===== config.mk =====
export PLATFORM = ihp-sg13g2
export DESIGN_NAME = matrix_result_streamer
export DESIGN_NICKNAME = d
export VERILOG_FILES = /design/src/rtl/matrix_result_streamer.sv
export SDC_FILE = /design/constraint.sdc
export NUM_CORES = 1
export LEC_CHECK = 0
export BUFFER_PORTS_ARGS = -buffer_cell sg13g2_buf_2
export CAP_MARGIN = 10
export CORE_MARGIN = 22
export CORE_UTILIZATION = 30
export CTS_CLUSTER_SIZE = 5
export DETAILED_ROUTE_END_ITERATION = 7
export MAX_ROUTING_LAYER = Metal4
export PLACE_DENSITY = 0.55
export SYNTH_ARGS = -nofsm -noshare
export SYNTH_HDL_FRONTEND = slang
export SYNTH_SLANG_ARGS = --single-unit

===== constraint.sdc =====
create_clock -name clk -period 2 [get_ports clk]
set_clock_uncertainty 0.05 [all_clocks]
set_input_delay 0.1 -clock clk [delete_from_list [all_inputs] [get_ports clk]]
set_output_delay 0.1 -clock clk [all_outputs]
set_load 0.005 [all_outputs]

===== src/rtl/matrix_result_streamer.sv =====
// rtl/matrix_result_streamer.sv - captures a matrix result and streams it as a byte frame
// Optional feature: define MATRIX_STREAM_CHECKSUM_EN to append an XOR checksum byte.
module matrix_result_streamer #(
   parameter int ELEM_W    = 16,
   parameter int MAX_ELEMS = 25,
   parameter int DIM_W     = 6
) (
   input  logic                          clk,
   input  logic                          rst_n,
   input  logic                          i_res_done,
   input  logic                          i_res_error,
   input  logic [DIM_W-1:0]              i_res_dim,
   input  logic [MAX_ELEMS*ELEM_W-1:0]   i_res_data,
   output logic [7:0]                    o_tx_data,
   output logic                          o_tx_valid,
   input  logic                          i_tx_ready,
   output logic                          o_tx_last,
   output logic                          o_busy,
   output logic                          o_overrun
);

   localparam int                  IDX_W = $clog2(MAX_ELEMS);
   localparam int                  HALF  = DIM_W / 2;
   localparam logic [DIM_W-1:0]    MAX_N = DIM_W'(MAX_ELEMS);

   typedef enum logic [2:0] {
      S_IDLE = 3'd0,
      S_HDR  = 3'd1,
      S_E_HI = 3'd2,
      S_E_LO = 3'd3,
`ifdef MATRIX_STREAM_CHECKSUM_EN
      S_CSUM = 3'd5,
`endif
      S_ERR  = 3'd4
   } state_t;

   // State entered after the final element byte (or after the header when n is 0)
`ifdef MATRIX_STREAM_CHECKSUM_EN
   localparam state_t S_END = S_CSUM;
`else
   localparam state_t S_END = S_IDLE;
`endif

   state_t                        r_state;
   state_t                        w_state_nxt;
   logic [MAX_ELEMS*ELEM_W-1:0]   r_data;
   logic [MAX_ELEMS*ELEM_W-1:0]   w_data_nxt;
   logic [DIM_W-1:0]              r_dim;
   logic [DIM_W-1:0]              w_dim_nxt;
   logic [DIM_W-1:0]              r_n;
   logic [DIM_W-1:0]              w_n_nxt;
   logic [DIM_W-1:0]              w_n_in;
   logic [IDX_W-1:0]              r_idx;
   logic [IDX_W-1:0]              w_idx_nxt;
   logic                          w_xfer;
   logic                          w_start;
   logic                          w_last_elem;
   logic [ELEM_W-1:0]             w_elems [MAX_ELEMS];
   logic [ELEM_W-1:0]             w_elem;
   logic [7:0]                    w_tx_data_nxt;
   logic                          w_tx_last_nxt;
   logic [7:0]                    r_tx_data;
   logic                          r_tx_valid;
   logic                          r_tx_last;
   logic                          r_busy;
   logic                          r_overrun;

   assign w_n_in      = {{HALF{1'b0}}, i_res_dim[DIM_W-1:HALF]} * {{HALF{1'b0}}, i_res_dim[HALF-1:0]};
   assign w_xfer      = r_tx_valid & i_tx_ready;
   assign w_last_elem = (DIM_W'(r_idx) == r_n - DIM_W'(1));

   // State register
   always_ff @(posedge clk or negedge rst_n) begin
      if (!rst_n) begin
         r_state <= S_IDLE;
      end else begin
         r_state <= w_state_nxt;
      end
   end

   // Next-state logic
   always_comb begin
      w_state_nxt = r_state;
      w_start     = 1'b0;
      case (r_state)
         S_IDLE: begin
            if (i_res_error) begin
               w_state_nxt = S_ERR;
            end else if (i_res_done) begin
               if (w_n_in > MAX_N) begin
                  w_state_nxt = S_ERR;
               end else begin
                  w_state_nxt = S_HDR;
                  w_start     = 1'b1;
               end
            end
         end
         S_HDR: begin
            if (w_xfer) begin
               w_state_nxt = (r_n == '0) ? S_END : S_E_HI;
            end
         end
         S_E_HI: begin
            if (w_xfer) begin
               w_state_nxt = S_E_LO;
            end
         end
         S_E_LO: begin
            if (w_xfer) begin
               w_state_nxt = w_last_elem ? S_END : S_E_HI;
            end
         end
`ifdef MATRIX_STREAM_CHECKSUM_EN
         S_CSUM: begin
            if (w_xfer) begin
               w_state_nxt = S_IDLE;
            end
         end
`endif
         S_ERR: begin
            if (w_xfer) begin
               w_state_nxt = S_IDLE;
            end
         end
         default: w_state_nxt = S_IDLE;
      endcase
   end

   // Capture path: the next-cycle view lets the first header byte be registered on the done edge
   always_comb begin
      w_data_nxt = w_start ? i_res_data : r_data;
      w_dim_nxt  = w_start ? i_res_dim  : r_dim;
      w_n_nxt    = w_start ? w_n_in     : r_n;
      w_idx_nxt  = r_idx;
      if (w_start) begin
         w_idx_nxt = '0;
      end else if (r_state == S_E_LO && w_xfer) begin
         w_idx_nxt = r_idx + IDX_W'(1);
      end
   end

   always_comb begin
      for (int i = 0; i < MAX_ELEMS; i++) begin
         w_elems[i] = w_data_nxt[i*ELEM_W +: ELEM_W];
      end
   end

   assign w_elem = w_elems[w_idx_nxt];

`ifdef MATRIX_STREAM_CHECKSUM_EN
   logic [7:0] r_csum;
   logic [7:0] w_csum_nxt;

   // Running XOR of every byte already handed over in this frame
   always_comb begin
      w_csum_nxt = r_csum;
      if (w_start) begin
         w_csum_nxt = 8'h00;
      end else if (w_xfer) begin
         w_csum_nxt = r_csum ^ r_tx_data;
      end
   end

   always_ff @(posedge clk or negedge rst_n) begin
      if (!rst_n) begin
         r_csum <= 8'h00;
      end else begin
         r_csum <= w_csum_nxt;
      end
   end
`else
   logic w_last_elem_nxt;
   assign w_last_elem_nxt = (DIM_W'(w_idx_nxt) == w_n_nxt - DIM_W'(1));
`endif

   // Output logic: byte and last flag for the state being entered
   always_comb begin
      w_tx_data_nxt = 8'h00;
      w_tx_last_nxt = 1'b0;
      case (w_state_nxt)
         S_HDR: begin
            w_tx_data_nxt = 8'(w_dim_nxt);
`ifndef MATRIX_STREAM_CHECKSUM_EN
            w_tx_last_nxt = (w_n_nxt == '0);
`endif
         end
         S_E_HI: begin
            w_tx_data_nxt = w_elem[ELEM_W-1 -: 8];
         end
         S_E_LO: begin
            w_tx_data_nxt = w_elem[7:0];
`ifndef MATRIX_STREAM_CHECKSUM_EN
            w_tx_last_nxt = w_last_elem_nxt;
`endif
         end
`ifdef MATRIX_STREAM_CHECKSUM_EN
         S_CSUM: begin
            w_tx_data_nxt = w_csum_nxt;
            w_tx_last_nxt = 1'b1;
         end
`endif
         S_ERR: begin
            w_tx_data_nxt = 8'hEE;
            w_tx_last_nxt = 1'b1;
         end
         default: begin
            w_tx_data_nxt = 8'h00;
            w_tx_last_nxt = 1'b0;
         end
      endcase
   end

   always_ff @(posedge clk or negedge rst_n) begin
      if (!rst_n) begin
         r_data     <= '0;
         r_dim      <= '0;
         r_n        <= '0;
         r_idx      <= '0;
         r_tx_data  <= 8'h00;
         r_tx_valid <= 1'b0;
         r_tx_last  <= 1'b0;
         r_busy     <= 1'b0;
         r_overrun  <= 1'b0;
      end else begin
         r_data     <= w_data_nxt;
         r_dim      <= w_dim_nxt;
         r_n        <= w_n_nxt;
         r_idx      <= w_idx_nxt;
         r_tx_data  <= w_tx_data_nxt;
         r_tx_valid <= (w_state_nxt != S_IDLE);
         r_tx_last  <= w_tx_last_nxt;
         r_busy     <= (w_state_nxt != S_IDLE);
         r_overrun  <= (i_res_done | i_res_error) & (r_state != S_IDLE);
      end
   end

   assign o_tx_data  = r_tx_data;
   assign o_tx_valid = r_tx_valid;
   assign o_tx_last  = r_tx_last;
   assign o_busy     = r_busy;
   assign o_overrun  = r_overrun;

endmodule


==> Word-level counts from Yosys, hierarchy flattened <==
Cells that the tools add are included.
{ "totals": {"ff_bits": 431, "in_bits": 411, "output_inout_bits": 12, "wordCells": 59} }
{ "op_classes": {"n_addsub": 3, "multipliers": 1, "order_cmp": 2, "eq_ne": 10, "mux": 24, "n_bitwise": 4, "reduce_logical": 6} }
{ "op_table": {"columns": ["operator", "count"], "rows": [
  ["$mux 400", 1],
  ["$bmux 16 s5", 1],
  ["$mux 16", 2],
  ["$pmux 8 s4", 1],
  ["$mux 3", 7],
  ["$pmux 3 s5", 1],
  ["$eq 3x2->1 const B", 4],
  ["$eq 5x6->1", 2],
  ["$logic_not 6->1", 2],
  ["$mux 6", 2],
  ["$sub 6x1->6 const B", 2],
  ["$mux 5", 2],
  ["$eq 3x1->1 const B", 2],
  ["$eq 3x3->1 const B", 2],
  ["$ge 6x6->1 const B", 1],
  ["$gt 6x5->1 const B", 1],
  ["$mul 3x3->6", 1],
  ["$not 5->6", 1],
  ["$reduce_bool 3->1", 2],
  ["$add 5x1->5 const B", 1],
  ["$mux 1", 4],
  ["$mux 2", 2],
  ["$logic_not 3->1", 1],
  ["$pmux 1 s3", 1],
  ["3 further kinds", 4]
]} }

==> Depth between registers and ports, before layout <==
Gate-level depths: netlist of the first run.
{ "depth": {"depth_word": 12, "ltp_mapped": 16, "mapped_depth_nobuf": 10} }

==> Worst setup path after synthesis of the first run <==
Ideal clock, no wire load.
{ "synth_path": {"path_type": "register to register", "from": "register r_state[1]", "to": "register r_tx_data[5], in the netlist o_tx_data[5]", "setup_ps": 124, "arrival_ps": 1569, "required_time_ps": 1826, "path_slack_ps": 257, "path_stages_with_launch": 15, "path_buffers": 5, "period_less_slack_ps": 1743, "cell_sequence": "dfrbpq_1 -> buf_8 -> and4_1 -> buf_8 -> nand3_1 -> buf_4 -> and2_1 -> buf_8 -> buf_16 -> mux2_1 -> a221oi_1 -> o21ai_1 -> a221oi_1 -> nor4_1 -> or4_1"} }
{ "synth_via": {"elab_chain_cells": 9, "elab_cells_between_ends": 27, "cone_classes": "eq/ne: 8; mux: 16; bitwise: 1; reduce/logical: 2"} }
{ "synth_rtl": {"columns": ["element", "line_no", "rtl"], "rows": [
  ["from (decl)", "44", "state_t r_state;"],
  ["from (signal assigned)", "77", "r_state <= w_state_nxt;"],
  ["$eq 3x2->1", "85, 137", null],
  ["$logic_and 1x1->1", "137", "end else if (r_state == S_E_LO && w_xfer) begin"],
  ["$mux 5", "137", null],
  ["$mux 5", "135", "if (w_start) begin"],
  ["$not 5->6 (not written as such)", "148", "assign w_elem = w_elems[w_idx_nxt];"],
  ["$bmux 16 s5", "148", null],
  ["$mux 16 (not written as such) (2 in series)", "148", null],
  ["$pmux 8 s4 *", "180", "case (w_state_nxt)"],
  ["net w_tx_data_nxt[5]", "60", "logic [7:0] w_tx_data_nxt;"],
  ["to (signal assigned)", "229", "r_tx_data <= w_tx_data_nxt;"],
  ["to (decl)", "62", "logic [7:0] r_tx_data;"]
]} }
Mark *: on every way through the listed nets, which the timed path passes. The rest lies on a longest branch. The select of a mux whose other input is x is not followed.

==> impl_metrics.prom, run 1 <==
# TYPE chip_impl_metric gauge
chip_impl_info{name="run_status",value="finished, violations left"} 1
chip_impl_info{name="violations_in_the_final_reports",value="fanout limit, setup timing"} 1
chip_impl_metric{name="via_count",unit=""} 18000
chip_impl_info{name="cts_tree",value="done"} 1
chip_impl_metric{name="synth.net_count",unit=""} 2099
chip_impl_metric{name="synth_largest_type_area_fraction",unit="%"} 53.4
chip_impl_metric{name="final.min_clock_period",unit="ps"} 2030
chip_impl_metric{name="synthesis.area_per_instance",unit="um2"} 23.4
chip_impl_metric{name="layout-area-overhead-vs-synth",unit="%"} 43.5
chip_impl_metric{name="drtAntennaViolNets",unit=""} 0
chip_impl_metric{name="post-route-period-util",unit="%"} 101
chip_impl_info{name="worstHoldPathType",value="in -> reg"} 1
chip_impl_metric{name="route.detailed.wl_per_inst",unit="um"} 42.7
chip_impl_metric{name="floorplan.io_pins",unit=""} 423
chip_impl_info{name="timing.critical_path.slowest_stage_cell",value="sg13g2_a221oi_1"} 1
chip_impl_metric{name="critPathMaxStageDelay",unit="ps"} 240
chip_impl_metric{name="chipHeight",unit="um"} 407
chip_impl_metric{name="final_layout_fill_cell_count",unit=""} 7281
chip_impl_metric{name="worst_ir_drop_vdd",unit="mV"} 8.17
chip_impl_metric{name="worst_skew_pair.late_latency",unit="ps"} 350
chip_impl_metric{name="numClockSinks",unit=""} 431
chip_impl_metric{name="final_critical_path_setup_slack",unit="ps"} -26.0
chip_impl_metric{name="yosys.cell_types.count",unit=""} 39
chip_impl_info{name="r2r_end",value="o_tx_data[1]$_DFF_PN0_"} 1
chip_impl_info{name="yosysMostFrequentCell",value="sg13g2_mux2_1"} 1
chip_impl_info{name="crit_path_start",value="o_busy$_DFF_PN0_"} 1
chip_impl_metric{name="core-area",unit="mm2"} 0.130
chip_impl_metric{name="tap-cell-count",unit=""} 0
chip_impl_metric{name="worst_setup_hold_path_clk_slew",unit="ps"} 20
chip_impl_metric{name="dieWidth",unit="um"} 407
chip_impl_metric{name="nets",unit=""} 3239
chip_impl_metric{name="rows",unit=""} 95
chip_impl_info{name="yosys.area.top_type",value="sg13g2_dfrbpq_1"} 1
chip_impl_metric{name="clk_path_buf_depth",unit=""} 3
chip_impl_metric{name="finalSetupTns",unit="ps"} -27.9
chip_impl_metric{name="placed_cell_area",unit="mm2"} 0.0445
chip_impl_metric{name="metal3_usage",unit="%"} 15.8
chip_impl_metric{name="place.port_buffers",unit=""} 422
chip_impl_metric{name="gr-usage-metal4",unit="%"} 0.504
chip_impl_metric{name="post_synth_inst_count",unit=""} 1688
chip_impl_metric{name="timing.slew.headroom",unit="%"} 82.4
chip_impl_metric{name="post-route-cell-area",unit="mm2"} 0.0568
chip_impl_metric{name="post_synth_instance_area",unit="mm2"} 0.0396
chip_impl_metric{name="synth-seq-cells",unit=""} 431
chip_impl_metric{name="route.final.wire_length",unit="mm"} 121
chip_impl_metric{name="fraction_of_metal2_tracks_used_by_global_routing",unit="%"} 21.6
chip_impl_metric{name="track_usage",unit="%"} 12.9
chip_impl_metric{name="leakage",unit="nW"} 5200
chip_impl_metric{name="initial_core_util",unit="%"} 30.4
chip_impl_metric{name="first_global_vias",unit=""} 19600
chip_impl_metric{name="cts_made_buffers",unit=""} 104
chip_impl_info{name="start_kind",value="register"} 1
chip_impl_metric{name="regToRegSetupSlack",unit="ps"} -30
chip_impl_metric{name="firstDrtPassIters",unit=""} 5
chip_impl_metric{name="drive_gt1_share",unit="%"} 25.2
chip_impl_info{name="whs_endpoint",value="o_overrun$_DFF_PN0_"} 1
chip_impl_info{name="most_frequent_cp_cell",value="sg13g2_a22oi_1"} 1
chip_impl_metric{name="max_slew.worst_pin.slew",unit="ps"} 441
chip_impl_metric{name="fanout_violations",unit=""} 1
chip_impl_info{name="r2r_start",value="o_busy$_DFF_PN0_"} 1
chip_impl_metric{name="drt_iter0_markers",unit=""} 951
chip_impl_info{name="yosys-top-cells-count",value="555 x sg13g2_mux2_1, 431 x sg13g2_dfrbpq_1, 73 x sg13g2_o21ai_1"} 1
chip_impl_metric{name="grt_start_max_net_pins",unit=""} 17
chip_impl_metric{name="slew_viol_final",unit=""} 0
chip_impl_info{name="grt_max_usage_layer",value="Metal2"} 1
chip_impl_metric{name="floorplan.die_area",unit="mm2"} 0.166
chip_impl_metric{name="gp_routability_congestion",unit=""} 0.732
chip_impl_metric{name="post_layout_utilization_of_the_core",unit="%"} 43.6
chip_impl_metric{name="post-route-drc-count",unit=""} 0
chip_impl_metric{name="critical_path_peak_fanout",unit=""} 6
chip_impl_metric{name="synth-seq-area-share",unit="%"} 53.4
chip_impl_metric{name="initial_antenna_violation_count",unit=""} 3
chip_impl_info{name="rsz0062_at_grt",value="true"} 1
chip_impl_info{name="cp_cell_sequence",value="nand4_1 -> o21ai_1 -> nand2_2 -> buf_8 -> mux2_1 -> a22oi_1 -> a21o_1 -> a21oi_2 -> a221oi_1 -> buf_2 -> a22oi_1"} 1
chip_impl_metric{name="min_path_cells",unit=""} 4
chip_impl_metric{name="htreeDepth",unit=""} 4
chip_impl_info{name="critical_path.endpoint_type",value="register"} 1
chip_impl_metric{name="rr_worst_depth",unit=""} 11
chip_impl_metric{name="clock.fmax",unit="GHz"} 0.494
chip_impl_info{name="netlist_top_cells_area",value="sg13g2_dfrbpq_1 53%, sg13g2_mux2_1 25%, sg13g2_buf_4 2.4%"} 1
chip_impl_metric{name="sum_of_overflow_across_all_layers_after_global_routing",unit=""} 0
chip_impl_metric{name="power-per-cell-area",unit="mW/mm2"} 671
chip_impl_metric{name="worst-endpoint-arrival",unit="ps"} 2190
chip_impl_metric{name="hpwl",unit="mm"} 93.0
chip_impl_info{name="criticalPathCategory",value="reg -> reg"} 1
chip_impl_metric{name="holdWs",unit="ps"} 90.7
chip_impl_metric{name="synth-warning-count",unit=""} 1
chip_impl_metric{name="timing_hold_violations_final",unit=""} 0
chip_impl_info{name="cts_root_buffer",value="sg13g2_buf_16"} 1
chip_impl_metric{name="vias_per_cell",unit=""} 6.33
chip_impl_metric{name="cp.required",unit="ps"} 2160
chip_impl_metric{name="setup_viol",unit=""} 2
chip_impl_info{name="worst_hold_startpoint",value="i_res_done"} 1
chip_impl_info{name="ys_dominant_reg_cell",value="sg13g2_dfrbpq_1"} 1
chip_impl_metric{name="max_cap_violations",unit=""} 0
chip_impl_metric{name="global_route_wire_length_before_repair",unit="mm"} 170
[layout make-up]
type	instances	area, um2	area share, %
Timing Repair Buffer	1190	14400	25.4
Multi-Input combinational cell	1072	15900	28.0
Inverter	29	178	0.313
Sequential cell	431	21100	37.2
Clock buffer	114	5150	9.07
Clock inverter	1	5.44	0.00959
Antenna cell	1	5.44	0.00959
[critical path: cells and delay by family (launching register included)]
kind / cells / cell delay [ps]
AOI/OAI and AO/OA: 6 / 910
and+or+nand+nor: 2 / 300
buffers and inverters: 2 / 270
DFF: 1 / 190
muxes: 1 / 180
[cell usage in the layout (no fill, tap or decap), types with 6 or more instances in the layout]
cell / instances
sg13g2_nand2b_1: 10
sg13g2_or3_1: 6
sg13g2_buf_2: 483
sg13g2_nor2_2: 7
sg13g2_o21ai_1: 73
sg13g2_nand4_1: 10
sg13g2_a221oi_1: 38
sg13g2_nand3b_1: 7
sg13g2_mux4_1: 22
sg13g2_buf_4: 24
sg13g2_a22oi_1: 57
sg13g2_nor3_1: 14
sg13g2_buf_8: 48
sg13g2_and2_1: 8
sg13g2_buf_1: 226
sg13g2_buf_16: 121
sg13g2_xnor2_1: 8
sg13g2_a21o_1: 14
sg13g2_or2_1: 8
sg13g2_inv_1: 23
sg13g2_nand2_1: 68
sg13g2_mux2_1: 554
sg13g2_nor2_1: 25
sg13g2_nor4_1: 8
sg13g2_and3_1: 6
sg13g2_dlygate4sd3_1: 402
sg13g2_a21oi_1: 50
sg13g2_nand3_1: 40
sg13g2_dfrbpq_1: 428
[where the power goes]
group          total, mW  internal, mW  switching [mW]
logic               7.57          4.67            2.90
registers           19.0          17.4            1.56
clock network       11.5          8.21            3.30
[layer usage]
layer   share of wire (%)  vias to the layer above  routed length [um]
Metal4                3.1                        0                3710
Metal1                  -                     8852                   -
Metal5                  0                        -                   0
Metal3                 47                      406               56400
Metal2                 50                     8700               61100
[how the worst max path moves through the flow]
stage	endpoint	depth (start not counted)	slack, ps
final	o_tx_data[1]$_DFF_PN0_	11	-30
after global routing	o_tx_data[1]$_DFF_PN0_	11	-160
after global placement	o_tx_data[1]$_DFF_PN0_	13	-190
after detailed placement	o_tx_data[1]$_DFF_PN0_	13	-160
after floorplan	o_tx_data[5]$_DFF_PN0_	14	260
after CTS	o_tx_data[0]$_DFF_PN0_	11	2
[repair_timing]
action / 4_1_cts / 5_1_grt
hold buffers: 402 / 0
pin swaps: 9 / 48
resized for setup: 17 / 62
endpoints found under the hold margin: 402 / 0
setup endpoints to repair: 38 / 95
cloned: 0 / 0
setup buffers: 3 / 22
[logic make-up (layout without fill, tap and decap cells)]
| kind of cell | Yosys count | in the layout | synth area share [%] |
|---|---|---|---|
| mux | 577 | 577 | 27.6 |
| flops | 431 | 431 | 53.4 |
| simple gates | 243 | 243 | 5.64 |
| compound gates | 239 | 239 | 6.42 |
| buf+inv | 185 | 1334 | 6.52 |
| xor+xnor | 13 | 13 | 0.477 |
| other cells | 0 | 1 | 0 |
[through the flow]
| step | std cells | total power, mW | setup slack [ps] |
|---|---|---|---|
| after CTS | 2819 | 38.0 | 1.64 |
| final | 2838 | 38.1 | -26.0 |
| after global routing | 2838 | 39.4 | -159 |
| after global placement | 2299 | 25.8 | -191 |
| after floorplan | 1688 | 23.5 | 257 |
| after detailed placement | 2299 | 25.9 | -160 |
[sequential cells by signal, indices dropped and copies added, names as in the netlist]
name,cells
o_busy,1
r_dim,6
r_state,3
r_data,400
o_overrun,1
r_idx,5
r_n,6
o_tx_last,1
o_tx_data,8
(Power assumes the default switching activity.)
==> run 2: changes to the inputs <==
--- a/config.mk
+++ b/config.mk
@@ -12,7 +12,7 @@
 export CTS_CLUSTER_SIZE = 5
 export DETAILED_ROUTE_END_ITERATION = 7
 export MAX_ROUTING_LAYER = Metal4
-export PLACE_DENSITY = 0.55
+export PLACE_DENSITY_LB_ADDON = 0.12
 export SYNTH_ARGS = -nofsm -noshare
 export SYNTH_HDL_FRONTEND = slang
 export SYNTH_SLANG_ARGS = --single-unit
==> run 2 against run 1 <==
Compared with the run above:
- critical endpoint is now o_tx_data[4]$_DFF_PN0_
- flip-flop and latch count is the same
- power shrank 0.16%
- critical path type unchanged
- core utilization grew 0.52 points
- the flow still finishes with violations (fanout limit, setup timing)
- register-to-register slack is essentially flat
- highest routed layer unchanged
==> impl_metrics.prom, run 2 (synthesis gave the netlist of run 1 again) <==
# TYPE chip_impl_metric gauge
chip_impl_info{name="run_status",value="finished, violations left"} 1
chip_impl_info{name="violations_in_the_final_reports",value="fanout limit, setup timing"} 1
chip_impl_info{name="layout.cells.most_common_list",value="554 x sg13g2_mux2_1, 502 x sg13g2_buf_2, 428 x sg13g2_dfrbpq_1"} 1
chip_impl_metric{name="layout-area-overhead-vs-synth",unit="%"} 45.2
chip_impl_metric{name="core-area",unit="mm2"} 0.130
chip_impl_info{name="start_kind",value="register"} 1
chip_impl_metric{name="timing.slew.headroom",unit="%"} 87.1
chip_impl_info{name="rsz0062_at_grt",value="true"} 1
chip_impl_metric{name="drive_gt1_share",unit="%"} 26.2
chip_impl_metric{name="chipHeight",unit="um"} 407
chip_impl_metric{name="tap-cell-count",unit=""} 0
chip_impl_metric{name="final.min_clock_period",unit="ps"} 2030
chip_impl_metric{name="post-route-period-util",unit="%"} 102
chip_impl_metric{name="worst_ir_drop_vdd",unit="mV"} 8.60
chip_impl_info{name="timing.critical_path.slowest_stage_cell",value="sg13g2_a21o_2"} 1
chip_impl_metric{name="cp.buffers_inverters",unit=""} 5
chip_impl_metric{name="max_slew.worst_pin.slew",unit="ps"} 325
chip_impl_info{name="most_frequent_cp_cell",value="sg13g2_buf_1"} 1
chip_impl_metric{name="final_layout_fill_cell_count",unit=""} 7440
chip_impl_metric{name="grt_start_max_net_pins",unit=""} 17
chip_impl_info{name="critical_path.endpoint_type",value="register"} 1
chip_impl_metric{name="first_global_vias",unit=""} 19700
chip_impl_info{name="criticalPathCategory",value="reg -> reg"} 1
chip_impl_info{name="cts_tree",value="done"} 1
chip_impl_metric{name="layoutNonFillerInstCount",unit=""} 2893
chip_impl_metric{name="metal3_usage",unit="%"} 15.7
chip_impl_metric{name="slew_viol_final",unit=""} 0
chip_impl_metric{name="worst_skew_pair.late_latency",unit="ps"} 350
chip_impl_info{name="grt_max_usage_layer",value="Metal2"} 1
chip_impl_metric{name="design_power_total",unit="mW"} 38.0
chip_impl_metric{name="final_critical_path_setup_slack",unit="ps"} -33.1
chip_impl_metric{name="critPathMaxStageDelay",unit="ps"} 200
chip_impl_metric{name="setup_viol",unit=""} 5
chip_impl_metric{name="power-per-cell-area",unit="mW/mm2"} 662
chip_impl_metric{name="rows",unit=""} 95
chip_impl_info{name="worstHoldPathType",value="in -> reg"} 1
chip_impl_metric{name="vias_per_cell",unit=""} 5.96
chip_impl_metric{name="cp.required",unit="ps"} 2160
chip_impl_metric{name="initial_core_util",unit="%"} 30.4
chip_impl_info{name="cp_cell_sequence",value="buf_1 -> nor3_2 -> nand3b_1 -> buf_1 -> buf_1 -> a21o_2 -> nand2_2 -> buf_8 -> mux2_1 -> a22oi_1 -> a22oi_1 -> buf_4 -> a221oi_1 -> nand3_1"} 1
chip_impl_metric{name="firstDrtPassIters",unit=""} 5
chip_impl_metric{name="clock.fmax",unit="GHz"} 0.492
chip_impl_metric{name="htreeDepth",unit=""} 4
chip_impl_metric{name="track_usage",unit="%"} 12.7
chip_impl_metric{name="worst_setup_hold_path_clk_slew",unit="ps"} 20
chip_impl_metric{name="timing_hold_violations_final",unit=""} 0
chip_impl_metric{name="fraction_of_metal2_tracks_used_by_global_routing",unit="%"} 21.5
chip_impl_metric{name="route.final.wire_length",unit="mm"} 118
chip_impl_metric{name="sum_of_overflow_across_all_layers_after_global_routing",unit=""} 0
chip_impl_metric{name="largest_register_ffs",unit=""} 400
chip_impl_metric{name="critical_path_peak_fanout",unit=""} 8
chip_impl_metric{name="gp_routability_congestion",unit=""} 0.708
chip_impl_metric{name="post-route-drc-count",unit=""} 0
chip_impl_metric{name="place.port_buffers",unit=""} 422
chip_impl_metric{name="numClockSinks",unit=""} 431
chip_impl_metric{name="via_count",unit=""} 17200
chip_impl_metric{name="worst-endpoint-arrival",unit="ps"} 2200
chip_impl_metric{name="post_placement_cell_count",unit=""} 2343
chip_impl_info{name="final_common_cell",value="sg13g2_mux2_1"} 1
chip_impl_metric{name="leakage",unit="nW"} 5130
chip_impl_metric{name="critical_path_depth",unit=""} 14
chip_impl_metric{name="gr-usage-metal4",unit="%"} 0.142
chip_impl_metric{name="floorplan.die_area",unit="mm2"} 0.166
chip_impl_metric{name="min_path_cells",unit=""} 3
chip_impl_metric{name="nets",unit=""} 3294
chip_impl_metric{name="dieWidth",unit="um"} 407
chip_impl_metric{name="post_layout_utilization_of_the_core",unit="%"} 44.1
chip_impl_metric{name="route.detailed.wl_per_inst",unit="um"} 40.9
chip_impl_metric{name="hpwl",unit="mm"} 93.7
chip_impl_metric{name="floorplan.io_pins",unit=""} 423
chip_impl_metric{name="drtAntennaViolNets",unit=""} 0
chip_impl_info{name="largest_register",value="r_data"} 1
chip_impl_metric{name="clk_path_buf_depth",unit=""} 3
chip_impl_metric{name="cts_made_buffers",unit=""} 104
chip_impl_metric{name="initial_antenna_violation_count",unit=""} 1
chip_impl_metric{name="fanout_violations",unit=""} 1
chip_impl_metric{name="rr_worst_depth",unit=""} 14
chip_impl_metric{name="drt_iter0_markers",unit=""} 667
chip_impl_metric{name="global_route_wire_length_before_repair",unit="mm"} 167
chip_impl_info{name="cts_root_buffer",value="sg13g2_buf_16"} 1
chip_impl_info{name="timing.critical_path.max_delay_family",value="compound AO/OA/AOI/OAI gates"} 1
chip_impl_metric{name="max_cap_violations",unit=""} 0
-- run 2: layout make-up --
cell class | count | area, um2 | area share (%)
Antenna cell | 1 | 5.44 | 0.00947
Clock buffer | 114 | 5150 | 8.96
Clock inverter | 1 | 5.44 | 0.00947
Inverter | 29 | 187 | 0.325
Multi-Input combinational cell | 1072 | 15900 | 27.7
Sequential cell | 431 | 21100 | 36.8
Timing Repair Buffer | 1245 | 15100 | 26.2
-- run 2: timing repair --
item | in CTS | in global routing
hold buffers | 404 | 0
hold endpoints to repair | 404 | 0
setup buffers | 13 | 18
pin swaps | 15 | 40
endpoints found under the setup margin | 95 | 101
gates resized for setup | 26 | 61
-- run 2: worst paths after layout --
kind,to,slack (ps),start
max in group asynchronous,r_data[354]$_DFF_PN0_,710,rst_n
hold reg to reg,r_data[269]$_DFF_PN0_,230,r_data[269]$_DFF_PN0_
hold / removal,r_dim[0]$_DFF_PN0_,120,i_res_dim[0]
setup / recovery,o_tx_data[4]$_DFF_PN0_,-30,r_state[1]$_DFF_PN0_
min in group asynchronous,r_data[85]$_DFF_PN0_,440,rst_n
setup reg to reg,o_tx_data[4]$_DFF_PN0_,-30,r_state[1]$_DFF_PN0_
-- run 2: stage by stage --
step	setup WS [ps]	hold WS (ps)	setup TNS, ps	instance area [um2]
detailed placement	-286	231	-13700	45000
global route	-127	52.4	-849	57500
CTS	0.157	29.9	0	57000
floorplan	257	146	0	39600
global placement	-329	223	-9240	45000
finish	-33.1	116	-85.0	57500
-- run 2: routing by layer --
layer,wire (um),vias to the layer above,part of all wire [%]
Metal1,-,8959,-
Metal2,62300,8122,53
Metal3,55200,150,47
Metal4,956,0,0.81
Metal5,0,-,0
-- run 2: power breakdown --
part | internal [mW] | switching (mW)
Combinational | 4.75 | 2.81
Sequential | 17.4 | 1.47
Clock | 8.21 | 3.33
-- run 2: worst register-to-register path, stage delays in order (launching register included) --
cell             delay (ps)
sg13g2_dfrbpq_2         190
sg13g2_buf_1             80
sg13g2_nor3_2           100
sg13g2_nand3b_1         150
sg13g2_buf_1            100
sg13g2_buf_1             70
sg13g2_a21o_2           200
sg13g2_nand2_2          120
sg13g2_buf_8            120
sg13g2_mux2_1           160
sg13g2_a22oi_1           90
sg13g2_a22oi_1          110
sg13g2_buf_4            110
sg13g2_a221oi_1         150
sg13g2_nand3_1          110
==> run 3: changes to the inputs <==
--- a/config.mk
+++ b/config.mk
@@ -5,12 +5,12 @@
 export SDC_FILE = /design/constraint.sdc
 export NUM_CORES = 1
 export LEC_CHECK = 0
-export BUFFER_PORTS_ARGS = -buffer_cell sg13g2_buf_2
 export CAP_MARGIN = 10
 export CORE_MARGIN = 22
 export CORE_UTILIZATION = 30
 export CTS_CLUSTER_SIZE = 5
 export DETAILED_ROUTE_END_ITERATION = 7
+export DONT_BUFFER_PORTS = 1
 export MAX_ROUTING_LAYER = Metal4
 export PLACE_DENSITY_LB_ADDON = 0.12
 export SYNTH_ARGS = -nofsm -noshare
==> run 3 against run 2 <==
Compared with the run above:
- the run ends with hold timing, fanout limit unresolved
- first-iteration DRC count decreased by 1.0%
- worst setup slack improved by 40 ps
- clock-buffer cell count is the same
- worst hold slack worse by 220 ps
- critical path type unchanged
- clock power barely moved
==> impl_metrics.prom, run 3 (synthesis gave the netlist of run 1 again) <==
# TYPE chip_impl_metric gauge
chip_impl_metric{name="firstDrtPassIters",unit=""} 4
chip_impl_metric{name="gp_routability_congestion",unit=""} 0.699
chip_impl_metric{name="internal_power",unit="mW"} 30.2
chip_impl_metric{name="nets",unit=""} 2790
chip_impl_metric{name="post-route-cell-area",unit="mm2"} 0.0534
chip_impl_metric{name="worst_ir_drop_vdd",unit="mV"} 17.5
chip_impl_metric{name="post-route-period-util",unit="%"} 99.7
chip_impl_info{name="cts_root_buffer",value="sg13g2_buf_16"} 1
chip_impl_metric{name="drtAntennaViolNets",unit=""} 0
chip_impl_info{name="r2r_start",value="r_state[1]$_DFF_PN0_"} 1
chip_impl_metric{name="worst_skew_pair.late_latency",unit="ps"} 350
chip_impl_metric{name="post-route-drc-count",unit=""} 0
chip_impl_metric{name="vias_per_cell",unit=""} 6.56
chip_impl_metric{name="numClockSinks",unit=""} 431
chip_impl_metric{name="sum_of_overflow_across_all_layers_after_global_routing",unit=""} 0
chip_impl_metric{name="largest_register_ffs",unit=""} 400
chip_impl_info{name="violations_in_the_final_reports",value="hold timing, fanout limit"} 1
chip_impl_metric{name="track_usage",unit="%"} 12.1
chip_impl_metric{name="timing.slew.headroom",unit="%"} 64.8
chip_impl_metric{name="floorplan.die_area",unit="mm2"} 0.166
chip_impl_metric{name="sw_frac_of_total",unit="%"} 20.0
chip_impl_info{name="largest_register",value="r_data"} 1
chip_impl_metric{name="route.final.wire_length",unit="mm"} 114
chip_impl_metric{name="dieWidth",unit="um"} 407
chip_impl_info{name="criticalPathCategory",value="reg -> reg"} 1
chip_impl_metric{name="floorplan.io_pins",unit=""} 423
chip_impl_metric{name="place.port_buffers",unit=""} 0
chip_impl_metric{name="finalSetupTns",unit="ps"} 0
chip_impl_metric{name="cts_made_buffers",unit=""} 104
chip_impl_metric{name="critical_path_peak_fanout",unit=""} 5
chip_impl_metric{name="chipHeight",unit="um"} 407
chip_impl_metric{name="route.detailed.wl_per_inst",unit="um"} 47.8
chip_impl_metric{name="drive_gt1_share",unit="%"} 14.5
chip_impl_metric{name="first_global_vias",unit=""} 17600
chip_impl_metric{name="cp.required",unit="ps"} 2170
chip_impl_metric{name="clock.fmax",unit="GHz"} 0.502
chip_impl_info{name="layout.cells.most_common_list",value="554 x sg13g2_mux2_1, 427 x sg13g2_dfrbpq_1, 412 x sg13g2_dlygate4sd3_1"} 1
chip_impl_metric{name="max_slew.worst_pin.slew",unit="ps"} 883
chip_impl_metric{name="clockPowerShare",unit="%"} 30.7
chip_impl_metric{name="clk_path_buf_depth",unit=""} 3
chip_impl_info{name="worstHoldPathType",value="in -> async"} 1
chip_impl_metric{name="setup_viol",unit=""} 0
chip_impl_metric{name="power.share.combinational",unit="%"} 18.8
chip_impl_metric{name="grt_start_max_net_pins",unit=""} 432
chip_impl_metric{name="holdWs",unit="ps"} -108
chip_impl_metric{name="worst-endpoint-arrival",unit="ps"} 2160
chip_impl_metric{name="power-per-cell-area",unit="mW/mm2"} 706
chip_impl_metric{name="fanout_violations",unit=""} 2
chip_impl_metric{name="via_count",unit=""} 15700
chip_impl_metric{name="rows",unit=""} 95
chip_impl_metric{name="switching_power",unit="mW"} 7.56
chip_impl_metric{name="layoutNonFillerInstCount",unit=""} 2389
chip_impl_metric{name="htreeDepth",unit=""} 4
chip_impl_metric{name="hpwl",unit="mm"} 87.0
chip_impl_metric{name="placement.setup.worst_slack",unit="ps"} -131
chip_impl_metric{name="final_layout_fill_cell_count",unit=""} 7577
chip_impl_metric{name="slew_viol_final",unit=""} 0
chip_impl_metric{name="tap-cell-count",unit=""} 0
chip_impl_info{name="cts_tree",value="done"} 1
chip_impl_info{name="run_status",value="finished, violations left"} 1
chip_impl_metric{name="placed_cell_area",unit="mm2"} 0.0407
chip_impl_metric{name="final.min_clock_period",unit="ps"} 1990
chip_impl_info{name="start_kind",value="register"} 1
chip_impl_metric{name="post_placement_cell_count",unit=""} 1833
chip_impl_metric{name="layout-area-overhead-vs-synth",unit="%"} 35.0
chip_impl_info{name="final_common_cell",value="sg13g2_mux2_1"} 1
chip_impl_metric{name="global_route_wire_length_before_repair",unit="mm"} 158
chip_impl_metric{name="final_critical_path_setup_slack",unit="ps"} 6.68
chip_impl_info{name="rsz0062_at_grt",value="true"} 1
chip_impl_metric{name="leakage",unit="nW"} 5340
chip_impl_metric{name="core-area",unit="mm2"} 0.130
chip_impl_metric{name="initial_antenna_violation_count",unit=""} 3
chip_impl_info{name="critical_path.endpoint_type",value="register"} 1
chip_impl_metric{name="proportion_of_power_drawn_by_flip_flops_and_latches",unit="%"} 50.5
chip_impl_metric{name="initial_core_util",unit="%"} 30.4
chip_impl_metric{name="worst_setup_hold_path_clk_slew",unit="ps"} 20
chip_impl_metric{name="drt_iter0_markers",unit=""} 660
chip_impl_info{name="crit_path_start",value="r_state[1]$_DFF_PN0_"} 1
chip_impl_metric{name="max_cap_violations",unit=""} 0
chip_impl_metric{name="timing_hold_violations_final",unit=""} 65
[run 3: cell count changes in the layout (fill, tap and decap cells not counted), moves of 2 or more]
| cell | change |
|---|---|
| sg13g2_buf_2 | -431 |
| sg13g2_buf_1 | -96 |
| sg13g2_buf_8 | +11 |
| sg13g2_dlygate4sd3_1 | +8 |
| sg13g2_buf_16 | +3 |
| sg13g2_a21oi_1 | -2 |
| sg13g2_a21oi_2 | +2 |
| sg13g2_nand2_1 | -2 |
| sg13g2_nand2_2 | +2 |
[run 3: final timing paths]
check                                         endpoint  slack [ps]  depth (start not counted)
worst max-delay path            o_tx_data[2]$_DFF_PN0_           7                         12
max in group asynchronous        r_data[139]$_DFF_PN0_        1140                          1
min in group clk                      r_n[4]$_DFF_PN0_          60                          4
worst min-delay path              r_data[52]$_DFF_PN0_        -110                          0
worst min register to register   r_data[134]$_DFF_PN0_         240                          2
worst max register to register  o_tx_data[2]$_DFF_PN0_           7                         12
[run 3: area by class of cell]
cell class	count	area (um2)	share of cell area, %
diodes	1	5.44	0.0102
inverters	29	181	0.340
clock inverters	1	5.44	0.0102
repair buffers	741	11000	20.6
flip-flops and latches	431	21100	39.5
clock buffers	114	5150	9.64
multi-input cells	1072	16000	29.9
[run 3: timing repair]
action                                  in CTS  in global routing
setup buffers                                5                 24
pin swaps                                   12                 52
hold buffers                               391                 21
endpoints found under the setup margin      80                179
endpoints found under the hold margin      412                 21
resized for setup                           25                 67
[run 3: metal layers]
metal	part of all wire [%]	up-vias	global-route usage [%]	routed length (um)
Metal5	0	-	-	0
Metal1	-	7936	-	-
Metal3	48	169	15.3	55000
Metal4	1.0	0	0.0557	1150
Metal2	51	7568	20.2	58000
[run 3: power by group through the flow]
| stage | clock (mW) | sequential, mW | combinational, mW |
|---|---|---|---|
| after global placement | 0 | 19.2 | 6.35 |
| after floorplan | 0 | 18.4 | 5.12 |
| after CTS | 11.7 | 19.1 | 6.95 |
| after global routing | 12.0 | 19.4 | 7.70 |
| after detailed placement | 0 | 19.1 | 6.36 |
| final | 11.6 | 19.1 | 7.09 |
[run 3: stage by stage]
step	utilization (%)	power, mW	hold WS, ps
5_1_grt	41.0	39.2	5.42
3_3_place_gp	31.2	25.5	153
2_1_floorplan	-	23.5	146
4_1_cts	40.2	37.7	-189
6_report	41.0	37.7	-108
3_5_place_dp	31.2	25.5	152
[run 3: critical path: stages (launching register included)]
cell,delay [ps]
sg13g2_dfrbpq_2,210
sg13g2_and4_1,190
sg13g2_buf_2,110
sg13g2_and4_2,200
sg13g2_xnor2_1,110
sg13g2_or2_2,150
sg13g2_buf_1,90
sg13g2_nor3_2,40
sg13g2_buf_2,100
sg13g2_buf_8,100
sg13g2_a221oi_1,220
sg13g2_nor4_2,90
sg13g2_or4_1,200
